<file path="src/rtl/bus_arbiter_pkg.sv">
`default_nettype none
// +----------------------------------------------------------------------------+
// | Module      : bus_arbiter_pkg                                              |
// | Description : Shared bus constants, arbiter FSM encoding and defaults.     |
// | Revision    : 1.0 - initial release                                        |
// +----------------------------------------------------------------------------+
package bus_arbiter_pkg;

    localparam int c_addr_width     = 12;
    localparam int c_data_width     = 8;
    localparam int c_hold_limit_def = 64;

    localparam logic [1:0] c_st_idle    = 2'd0;
    localparam logic [1:0] c_st_grant   = 2'd1;
    localparam logic [1:0] c_st_release = 2'd2;

endpackage
`default_nettype wire

</file>
<file path="src/rtl/bus_arbiter_rr_select.sv">
`default_nettype none
// +----------------------------------------------------------------------------+
// | Module      : rr_select                                                    |
// | Description : Combinational round-robin pick starting at index ptr.        |
// | Revision    : 1.0 - initial release                                        |
// +----------------------------------------------------------------------------+
module rr_select
    import bus_arbiter_pkg::*;
#(
    parameter int N = 2,
    parameter int W = 1
) (
    input  logic [N-1:0] req,
    input  logic [W-1:0] ptr,
    output logic         valid,
    output logic [W-1:0] idx
);

    logic [W:0] w_cand;

    // Walk offsets from farthest to nearest so the nearest requester wins last.
    always_comb begin
        valid  = 1'b0;
        idx    = '0;
        w_cand = '0;
        for (int i = N - 1; i >= 0; i--) begin
            w_cand = {1'b0, ptr} + (W+1)'(i);
            if (w_cand >= (W+1)'(N)) begin
                w_cand = w_cand - (W+1)'(N);
            end
            if (req[w_cand[W-1:0]]) begin
                valid = 1'b1;
                idx   = w_cand[W-1:0];
            end
        end
    end

endmodule
`default_nettype wire

</file>
<file path="src/rtl/bus_arbiter.sv">
`default_nettype none
// +----------------------------------------------------------------------------+
// | Module      : bus_arbiter                                                  |
// | Description : Round-robin bus arbiter with hold limit and turnaround.      |
// | Revision    : 1.0 - initial release                                        |
// +----------------------------------------------------------------------------+
module bus_arbiter
    import bus_arbiter_pkg::*;
#(
    parameter int NUM_MASTERS = 2,
    parameter int HOLD_LIMIT  = c_hold_limit_def
) (
    input  logic                           clk,
    input  logic                           rst,
    input  logic [NUM_MASTERS-1:0]         mreq,
    input  logic                           sready,
    output logic [NUM_MASTERS-1:0]         mgrant,
    output logic [$clog2(NUM_MASTERS)-1:0] msel,
    output logic                           bbusy,
    output logic                           tout
);

    localparam int c_sel_w  = $clog2(NUM_MASTERS);
    localparam int c_hold_w = $clog2(HOLD_LIMIT);

    logic [1:0]             r_state;
    logic [NUM_MASTERS-1:0] r_grant;
    logic [NUM_MASTERS-1:0] r_blocked;
    logic [c_sel_w-1:0]     r_sel;
    logic [c_sel_w-1:0]     r_last;
    logic [c_hold_w-1:0]    r_hold;
    logic                   r_tout;

    logic [NUM_MASTERS-1:0] w_eligible;
    logic [NUM_MASTERS-1:0] w_win_onehot;
    logic [c_sel_w-1:0]     w_ptr;
    logic [c_sel_w-1:0]     w_win_idx;
    logic                   w_win_valid;
    logic                   w_owner_req;
    logic                   w_hold_hit;

    assign w_eligible   = mreq & ~r_blocked;
    assign w_ptr        = (r_last == c_sel_w'(NUM_MASTERS - 1)) ? '0 : r_last + 1'b1;
    assign w_win_onehot = NUM_MASTERS'(1) << w_win_idx;
    assign w_owner_req  = mreq[r_sel];
    assign w_hold_hit   = (r_hold == c_hold_w'(HOLD_LIMIT - 1));

    rr_select #(
        .N (NUM_MASTERS),
        .W (c_sel_w)
    ) u_rr_select (
        .req   (w_eligible),
        .ptr   (w_ptr),
        .valid (w_win_valid),
        .idx   (w_win_idx)
    );

    always_ff @(posedge clk) begin
        if (rst) begin
            r_state   <= c_st_idle;
            r_grant   <= '0;
            r_sel     <= '0;
            r_last    <= c_sel_w'(NUM_MASTERS - 1);
            r_hold    <= '0;
            r_blocked <= '0;
            r_tout    <= 1'b0;
        end else begin
            r_tout    <= 1'b0;
            // A blocked master is released once its request is seen low.
            r_blocked <= r_blocked & mreq;
            case (r_state)
                c_st_idle: begin
                    if (w_win_valid && sready) begin
                        r_state <= c_st_grant;
                        r_grant <= w_win_onehot;
                        r_sel   <= w_win_idx;
                        r_last  <= w_win_idx;
                        r_hold  <= '0;
                    end
                end
                c_st_grant: begin
                    if (!w_owner_req) begin
                        r_state <= c_st_release;
                        r_grant <= '0;
                    end else if (w_hold_hit) begin
                        r_state   <= c_st_release;
                        r_grant   <= '0;
                        r_tout    <= 1'b1;
                        r_blocked <= (r_blocked & mreq) | r_grant;
                    end else begin
                        r_hold <= r_hold + 1'b1;
                    end
                end
                c_st_release: begin
                    r_state <= c_st_idle;
                end
                default: begin
                    r_state <= c_st_idle;
                    r_grant <= '0;
                end
            endcase
        end
    end

    assign mgrant = r_grant;
    assign msel   = r_sel;
    assign bbusy  = |r_grant;
    assign tout   = r_tout;

endmodule
`default_nettype wire

</file>
<file path="config.mk">
export PLATFORM = ihp-sg13g2
export DESIGN_NAME = bus_arbiter
export DESIGN_NICKNAME = d
export VERILOG_FILES = /design/src/rtl/bus_arbiter_pkg.sv /design/src/rtl/bus_arbiter_rr_select.sv /design/src/rtl/bus_arbiter.sv
export SDC_FILE = /design/constraint.sdc
export NUM_CORES = 1
export LEC_CHECK = 0
export BUFFER_PORTS_ARGS = -buffer_cell sg13g2_buf_2
export CAP_MARGIN = 30
export CORE_AREA = 20 20 83 86
export CTS_BUF_LIST = sg13g2_buf_2
export DETAILED_ROUTE_END_ITERATION = 6
export DIE_AREA = 0 0 103 106
export SYNTH_ARGS = -nofsm -noshare
export SYNTH_HDL_FRONTEND = slang
export SYNTH_SLANG_ARGS = --single-unit
</file>
<file path="constraint.sdc">
create_clock -name clk -period 1.3 [get_ports clk]
set_clock_uncertainty 0.2 [all_clocks]
set_input_delay 0.26 -clock clk [delete_from_list [all_inputs] [get_ports clk]]
set_output_delay 0.26 -clock clk [all_outputs]
set_load 0.01 [all_outputs]
</file>
[Yosys cells after proc, flatten, opt, wreduce, memory -nomap -nowiden]
Index checks and enable logic that the tools add are counted.
Cells by class
  add/sub/neg operators: 5
  order comparisons: 5
  equality and inequality tests: 7
  shifts and indexed selects: 1
  mux-type cells: 29
  bitwise gates (word level): 7
  reduce and logical (&&, ||, !) cells: 9
Operators with widths (count)
  $mux W2: 9
  $mux W6: 3
  $mux W1: 14
  $pmux W6 S2: 1
  $add A6 B1 Y6 const B: 1
  $eq A6 B6 Y1 const B: 1
  $lt A1 B2 Y1 const B: 3
  $ne A2 B2 Y1 const B: 3
  $pmux W2 S3: 1
  $and A2 B2 Y2: 2
  $pmux W2 S2: 1
  $reduce_and A2 Y1: 2
  $reduce_and A4 Y1: 1
  $ne A3 B3 Y1 const B: 1
  $not A1 Y1: 3
  $reduce_and A3 Y1: 1
  $reduce_or A3 Y1: 1
  $add A1 B1 Y2 const B: 1
  $eq A2 B1 Y1 const B: 1
  $eq A2 B2 Y1 const B: 1
  $ge A1 B2 Y1 const B: 1
  $ge A2 B2 Y1 const B: 1
  $logic_not A2 Y1: 1
  $not A2 Y2: 1
  7 further kinds: 8
Storage, ports and cells
  register bits after elaboration: 15
  input bits: 5

[Logic depth before layout (Yosys ltp)]
Gate-level depths: netlist of the first run.
  depth after elaboration: 12
  gate-level depth with buffers: 5

[Modules after synthesis]
A second synthesis of the first run with hierarchy kept.
Second synthesis, totals
  cell total of the unflattened synthesis: 85
  area total of the unflattened synthesis: 1398.8 µm²
Modules (own cells, without submodules)
  bus_arbiter: times used 1, cells an instance 82, area an instance 1371.6 µm², sequential area each 734.8 µm²
  rr_select: times used 1, cells an instance 3, area an instance 27.2 µm², sequential area each 0.0 µm²

[Least setup slack after synthesis of the first run]
OpenSTA, ideal clock, no wires.
  path type: register to register
  start point: register r_hold[0]
  end point: register r_hold[1]
  library setup time: 0.128 ns
  arrival: 1.025 ns
  data required time: 0.972 ns
  slack: -0.053 ns
  stages on the path, launching flop included: 6
  path buffers: 0
  clock period less this slack: 1.353 ns
  path through: dfrbpq_1 and3_2 nand4_1 a221oi_1 o21ai_1 o21ai_1
On the way
  word-level cells in the longest chain between the ends: 4
  elaborated cells between the ends (all ways): 7
RTL lines
  start: declaration: RTL line bus_arbiter.sv:31  | logic [c_hold_w-1:0] r_hold;
  start signal: assignment: RTL line bus_arbiter.sv:91  | r_hold <= r_hold + 1'b1;
  $add A6 B1 Y6: RTL line bus_arbiter.sv:91
  $mux W6: RTL line bus_arbiter.sv:85  | end else if (w_hold_hit) begin
  $mux W6: RTL line bus_arbiter.sv:82  | if (!w_owner_req) begin
  $pmux W6 S2: RTL line bus_arbiter.sv:71  | case (r_state)
Several ways; a longest one is shown, not always the timed one. The select of a mux whose other input is x is not followed.
A chain may end at the register's enable or synchronous reset.

[Worst setup path in the final report of the first run]
  start point: register r_hold[2]
  end point: register r_hold[3]
Same word-level chain as after synthesis.

==> results of run 1 <==
==> power by group <==
part	total [mW]	internal [mW]	switching [mW]
combinational	0.0656	0.0270	0.0385
clock	0.181	0.0782	0.102
sequential	0.643	0.637	0.00570
==> worst min-delay path: cells and delay by family <==
family	cells	cell delay, ps
buf+inv	1	70
simple gates	1	40
compound gates	1	40
==> routing by layer <==
layer / part of all wire, % / vias to the layer above / track usage, %
Metal5: 0 / - / 0
Metal1: - / 348 / -
Metal2: 60 / 275 / 8.552
Metal4: 2.0 / 0 / 0
Metal3: 38 / 10 / 4.542
==> worst min-delay path by stage <==
stage / end / slack, ps / depth (start not counted)
5_1_grt: r_blocked[0] / 60 / 3
6_report: r_blocked[1] / 70 / 3
4_1_cts: r_blocked[1] / 50 / 3
3_3_place_gp: r_hold[5] / 80 / 2
3_5_place_dp: r_hold[5] / 80 / 2
2_1_floorplan: r_hold[5] / 60 / 2
==> sequential cells by signal, summed over array words and instances (netlist names) <==
signal and count:
r_last 1, r_hold 6, tout 1, mgrant 2
r_state 2, r_blocked 2, msel 1
==> Yosys cell counts <==
master and number:
nor2_1 5, buf_1 1, and2_1 2, and3_2 1
nand2b_1 10, nand3b_1 2, nand3_1 1, nand4_1 1
nor2b_1 4, o21ai_1 11, nor4_1 1, a21oi_1 8
nor3_1 2, or2_1 1, dfrbpq_1 15, mux2_1 1
tiehi 1, nand2_1 9, or2_2 1, a221oi_1 1
inv_1 5
==> logic make-up (layout without fill, tap and decap cells) <==
logic type	count (synthesis)	in the layout
simple gates	40	40
flops	15	15
buf+inv	6	28
mux	1	1
other cells	1	15
compound gates	20	20
==> layout make-up <==
class / instances / area (um2) / share of cell area (%)
inverter: 5 / 27.22 / 1.672
tie: 15 / 108.9 / 6.689
sequential: 15 / 738.5 / 45.37
clock buffer: 5 / 45.36 / 2.787
multi-input combinational: 61 / 558.8 / 34.34
timing repair buffer: 17 / 143.3 / 8.807
clock inverter: 1 / 5.443 / 0.3344
==> metrics by stage <==
step / setup WS, ps / cells / TNS (ps)
6_report: 60.07 / 119 / 0
5_1_grt: 1.058 / 119 / 0
4_1_cts: 38.34 / 118 / 0
3_5_place_dp: 19.48 / 112 / 0
3_3_place_gp: 35.66 / 112 / 0
2_1_floorplan: -13.32 / 97 / -35.17
==> timing repair <==
item | 4_1_cts | 5_1_grt
hold buffers | 0 | 0
gates resized for setup | 0 | 3
setup endpoints to repair | 0 | 6
endpoints found under the hold margin | 0 | 0
setup buffers | 0 | 1
==> metrics, run 1 <==
Mapped Area=1335 um2; post-synthesis simple-gate area fraction=26.49%; Synth warnings=1; largest net degree at the start of global routing=9; WP data arrival=1100 ps; Slew Viols, Final=0; largest family of logic cells by synthesized area=simple AND/OR/NAND/NOR gates; most frequent cells in the layout=buf_2, tiehi, dfrbpq_1; Clock Path Buffers=2; VDD IR-drop max=2.929 mV; RR Endpoint=r_hold[3]; leading area contributor after synthesis=dfrbpq_1; max-fanout violation count=0; die area=10920 um2; fin util=43.13%; initial drt markers=57; drt drc=0; initial antenna violation count=0; Crit path max-delay family=compound AO/OA/AOI/OAI gates; worst-path fanout max=5; Netlist cell types=21; # nets final=125; Tot GR Track Use=3.121%; Skew-Pair Late Insertion Delay=180 ps; worst slew pin tran=155.2 ps; fmax=0.8065 GHz; WHS=66.06 ps; WL Metal2=1311 um; Well Taps=0; worst r2r src=r_hold[2]; max incr delay on CP=200 ps; post-route cell area=1628 um2; Detailed Place HPWL=1758 um; Synth top area share=55.03%; Bufs and invs on worst path=1; CTS tree=done; via density per instance=5.319; vias in the first global route=591; first-pass GRT wire length=3434 um; final worst-path cycle share=95.38%; Seq/Total Area, Yosys=55.03%; num rows=16; commonest non-fill, non-tap cell in the layout=buf_2; worst min-delay path category=input port to register; routability congestion estimate=0.4582; final hold vios=0; area fraction in compound gates after synthesis=13.99%; Total Wirelength=2186 um; CTS Buf Count=5; layout cell share with drive strength beyond 1=16.81%; RSZ-0062 raised after global routing=false; Fill cells=256; CTS H-tree lvls=2; #FFs+latches synth=15; CP startpoint=r_hold[2]; number of sinks on the clock net=15; Critical Path End Type=register; Mapped Cells=83; Worst path slowest cell=dfrbpq_1; R2R cell count=6; crit path kind=register to register; Pwr per Cell Area=546.1 nW/um2; grt ovf=0; Required @ worst endpoint=1160 ps; Hold Startpoint=mreq[1]; Worst path depth=6; die width=103 um; clk root buf=buf_2; Post-DRT Antenna Nets=0; worst reg2reg setup slack=60 ps; Metal4 routed WL=43 um; ant diodes=0; PortBufs=9; Max-cap violations=0; Worst setup endpoint=r_hold[3]; Synth Area per Inst=16.09 um2; Clk pin slew, worst setup/hold paths=50 ps; crit-path cells=and3_2 > nand4_1 > a221oi_1 > buf_2 > o21ai_1 > o21ai_1; via count=633; Die Height=106 um; area grow syn2layout=21.88%; Final Power=0.8888 mW; leak pwr=136.2 nW; Metal3 WL=831 um; status=finished, final reports clean; share of synthesized area spent on multiplexers=1.359%; most frequent cell on the critical path=o21ai_1; placed cell areas=1564 um2; Final Critical Period=1240 ps; Initial Utilization=35.38%; DR WL/cell=18.37 um; XOR/XNOR share of the synthesized area=0%; Placeable Area=3774 um2; Startpoint Class=register; I/O pin cnt=10; Relative slew margins=93.81%; # setup viols final=0; top post-synthesis cells by area=dfrbpq_1, o21ai_1, nand2b_1; drt pass-1 iters=4
No activity file was read; power rests on OpenSTA's default activity.
==> inputs of run 2 (changes only) <==
Settings changed: GPL_TIMING_DRIVEN set to 0, RECOVER_POWER set to 50.
==> run 2 against run 1 <==
Count of clock-buffer cells in the layout stayed put. Highest routed layer unchanged. Sequential share of layout area is 0.59 points lower. Clock power hardly changed. Non-clock buffer count up 5. Register-to-register slack about the same. Global-route usage did not move. Fmax down 0.44%. Largest power group unchanged. Critical path depth did not move. Critical path type unchanged. Setup slack got worse by 5.5 ps. Die area did not move. Final area rose by 1.6%. Critical endpoint is now r_hold[1]. Via count fell by 1.1%.
==> metrics, run 2 (synthesis gave the netlist of run 1 again) <==
drt drc=0 (unchanged); Final Critical Period=1245 ps (was 1240 ps); via count=626 (was 633); initial drt markers=22 (was 57); post-route insts no fill=124 (was 119); grt ovf=0 (unchanged); num rows=16 (unchanged); Startpoint Class=register (unchanged); Setup TNS=0 ps (unchanged); Max-cap violations=0 (unchanged); commonest non-fill, non-tap cell in the layout=buf_1 (was buf_2); largest net degree at the start of global routing=9 (unchanged); Relative slew margins=93.81% (about the same); die area=10920 um2 (unchanged); clk root buf=buf_2 (unchanged); leak pwr=133.9 nW (was 136.2 nW); WP data arrival=1100 ps (about the same); status=finished, final reports clean (unchanged); CTS Buf Count=5 (unchanged); initial antenna violation count=0 (unchanged); area grow syn2layout=23.78% (was 21.88%); CTS tree=done (unchanged); max reg flops=6 (unchanged); final hold vios=0 (unchanged); Metal4 routed WL=13 um (was 43 um); I/O pin cnt=10 (unchanged); largest register by flop count=r_hold (unchanged); Placeable Area=3774 um2 (unchanged); layout cell share with drive strength beyond 1=11.29% (was 16.81%); routability congestion estimate=0.4575 (was 0.4582); RSZ-0062 raised after global routing=true (was false); Die Height=106 um (unchanged); VDD IR-drop max=2.156 mV (was 2.929 mV); most frequent cells in the layout=buf_1, tiehi, dfrbpq_1 (was buf_2, tiehi, dfrbpq_1); ant diodes=0 (unchanged); placed insts=106 (was 112); Metal3 WL=756 um (was 831 um); number of sinks on the clock net=15 (unchanged); Well Taps=0 (unchanged); final worst-path cycle share=95.81% (was 95.38%); Total Wirelength=2188 um (was 2186 um); first-pass GRT wire length=3535 um (was 3434 um); CTS hold repair buffers=0 (unchanged); Slew Viols, Final=0 (unchanged); WL Metal2=1418 um (was 1311 um); vias in the first global route=629 (was 591); Critical Path End Type=register (unchanged); max-fanout violation count=0 (unchanged); Required @ worst endpoint=1150 ps (was 1160 ps); Final WS setup=54.53 ps (was 60.07 ps); DP Worst Slack=-245.4 ps (was 19.48 ps); Skew-Pair Late Insertion Delay=190 ps (was 180 ps); PortBufs=8 (was 9); # setup viols final=0 (unchanged); die width=103 um (unchanged); Pwr per Cell Area=536.5 nW/um2 (was 546.1 nW/um2); fmax=0.8029 GHz (was 0.8065 GHz); crit path kind=register to register (unchanged); worst min-delay path category=input port to register (unchanged); Post-DRT Antenna Nets=0 (unchanged); Clk pin slew, worst setup/hold paths=50 ps (about the same); Initial Utilization=35.38% (unchanged); Detailed Place HPWL=1680 um (was 1758 um); CTS H-tree lvls=2 (unchanged); worst-path fanout max=4 (was 5); Tot GR Track Use=3.121% (unchanged); via density per instance=5.048 (was 5.319); worst slew pin tran=155.1 ps (was 155.2 ps); DR WL/cell=17.65 um (was 18.37 um); Clock Path Buffers=2 (unchanged); drt pass-1 iters=4 (unchanged); # nets final=130 (was 125)
run 2: what timing repair did:
action                                  in CTS  in global routing
gates resized for setup                      1                  2
endpoints found under the setup margin       9                  8
pin swaps                                    1                  5
setup buffers                                4                  8
run 2: worst paths after layout:
path	from	to	slack, ps	cells after the start
setup / recovery	r_hold[2]	r_hold[1]	50	6
hold / removal	mreq[1]	r_blocked[1]	60	3
setup reg to reg	r_hold[2]	r_hold[1]	50	6
hold reg to reg	r_blocked[1]	r_blocked[1]	90	2
run 2: worst max-delay path: stages, from the launching register on:
cell and delay (ps):
dfrbpq_2 190, and3_2 160, nand4_1 130, a221oi_1 180, buf_2 140, o21ai_1 60, o21ai_1 40
run 2: final cells by class:
class | count | area (um2)
Buffer | 1 | 7.258
Clock buffer | 5 | 45.36
Tie cell | 15 | 108.9
Clock inverter | 1 | 5.443
Multi-Input combinational cell | 61 | 558.8
Timing Repair Buffer | 21 | 159.7
Sequential cell | 15 | 740.3
Fill cell | 254 | 2121
Inverter | 5 | 27.22
run 2: routing by layer:
layer	global-route usage, %	part of all wire [%]	vias up
Metal5	0	0	-
Metal4	0	0.59	0
Metal3	3.983	35	4
Metal2	9.333	65	265
Metal1	-	-	357
run 2: report_power, final:
| part | total [mW] | switching [mW] | internal, mW |
|---|---|---|---|
| Sequential | 0.642 | 0.00523 | 0.637 |
| Combinational | 0.0645 | 0.0388 | 0.0257 |
| Clock | 0.180 | 0.102 | 0.0781 |
run 2: metrics by stage:
stage	util (%)	hold slack [ps]	cell area, um2	total power [mW]
after floorplan	-	64.76	1437	0.6900
after global placement	40.00	86.53	1510	0.7087
after detailed placement	40.19	85.93	1517	0.7105
after CTS	42.40	53.10	1600	0.8900
after global routing	43.80	48.60	1653	0.9179
final	43.80	56.20	1653	0.8868
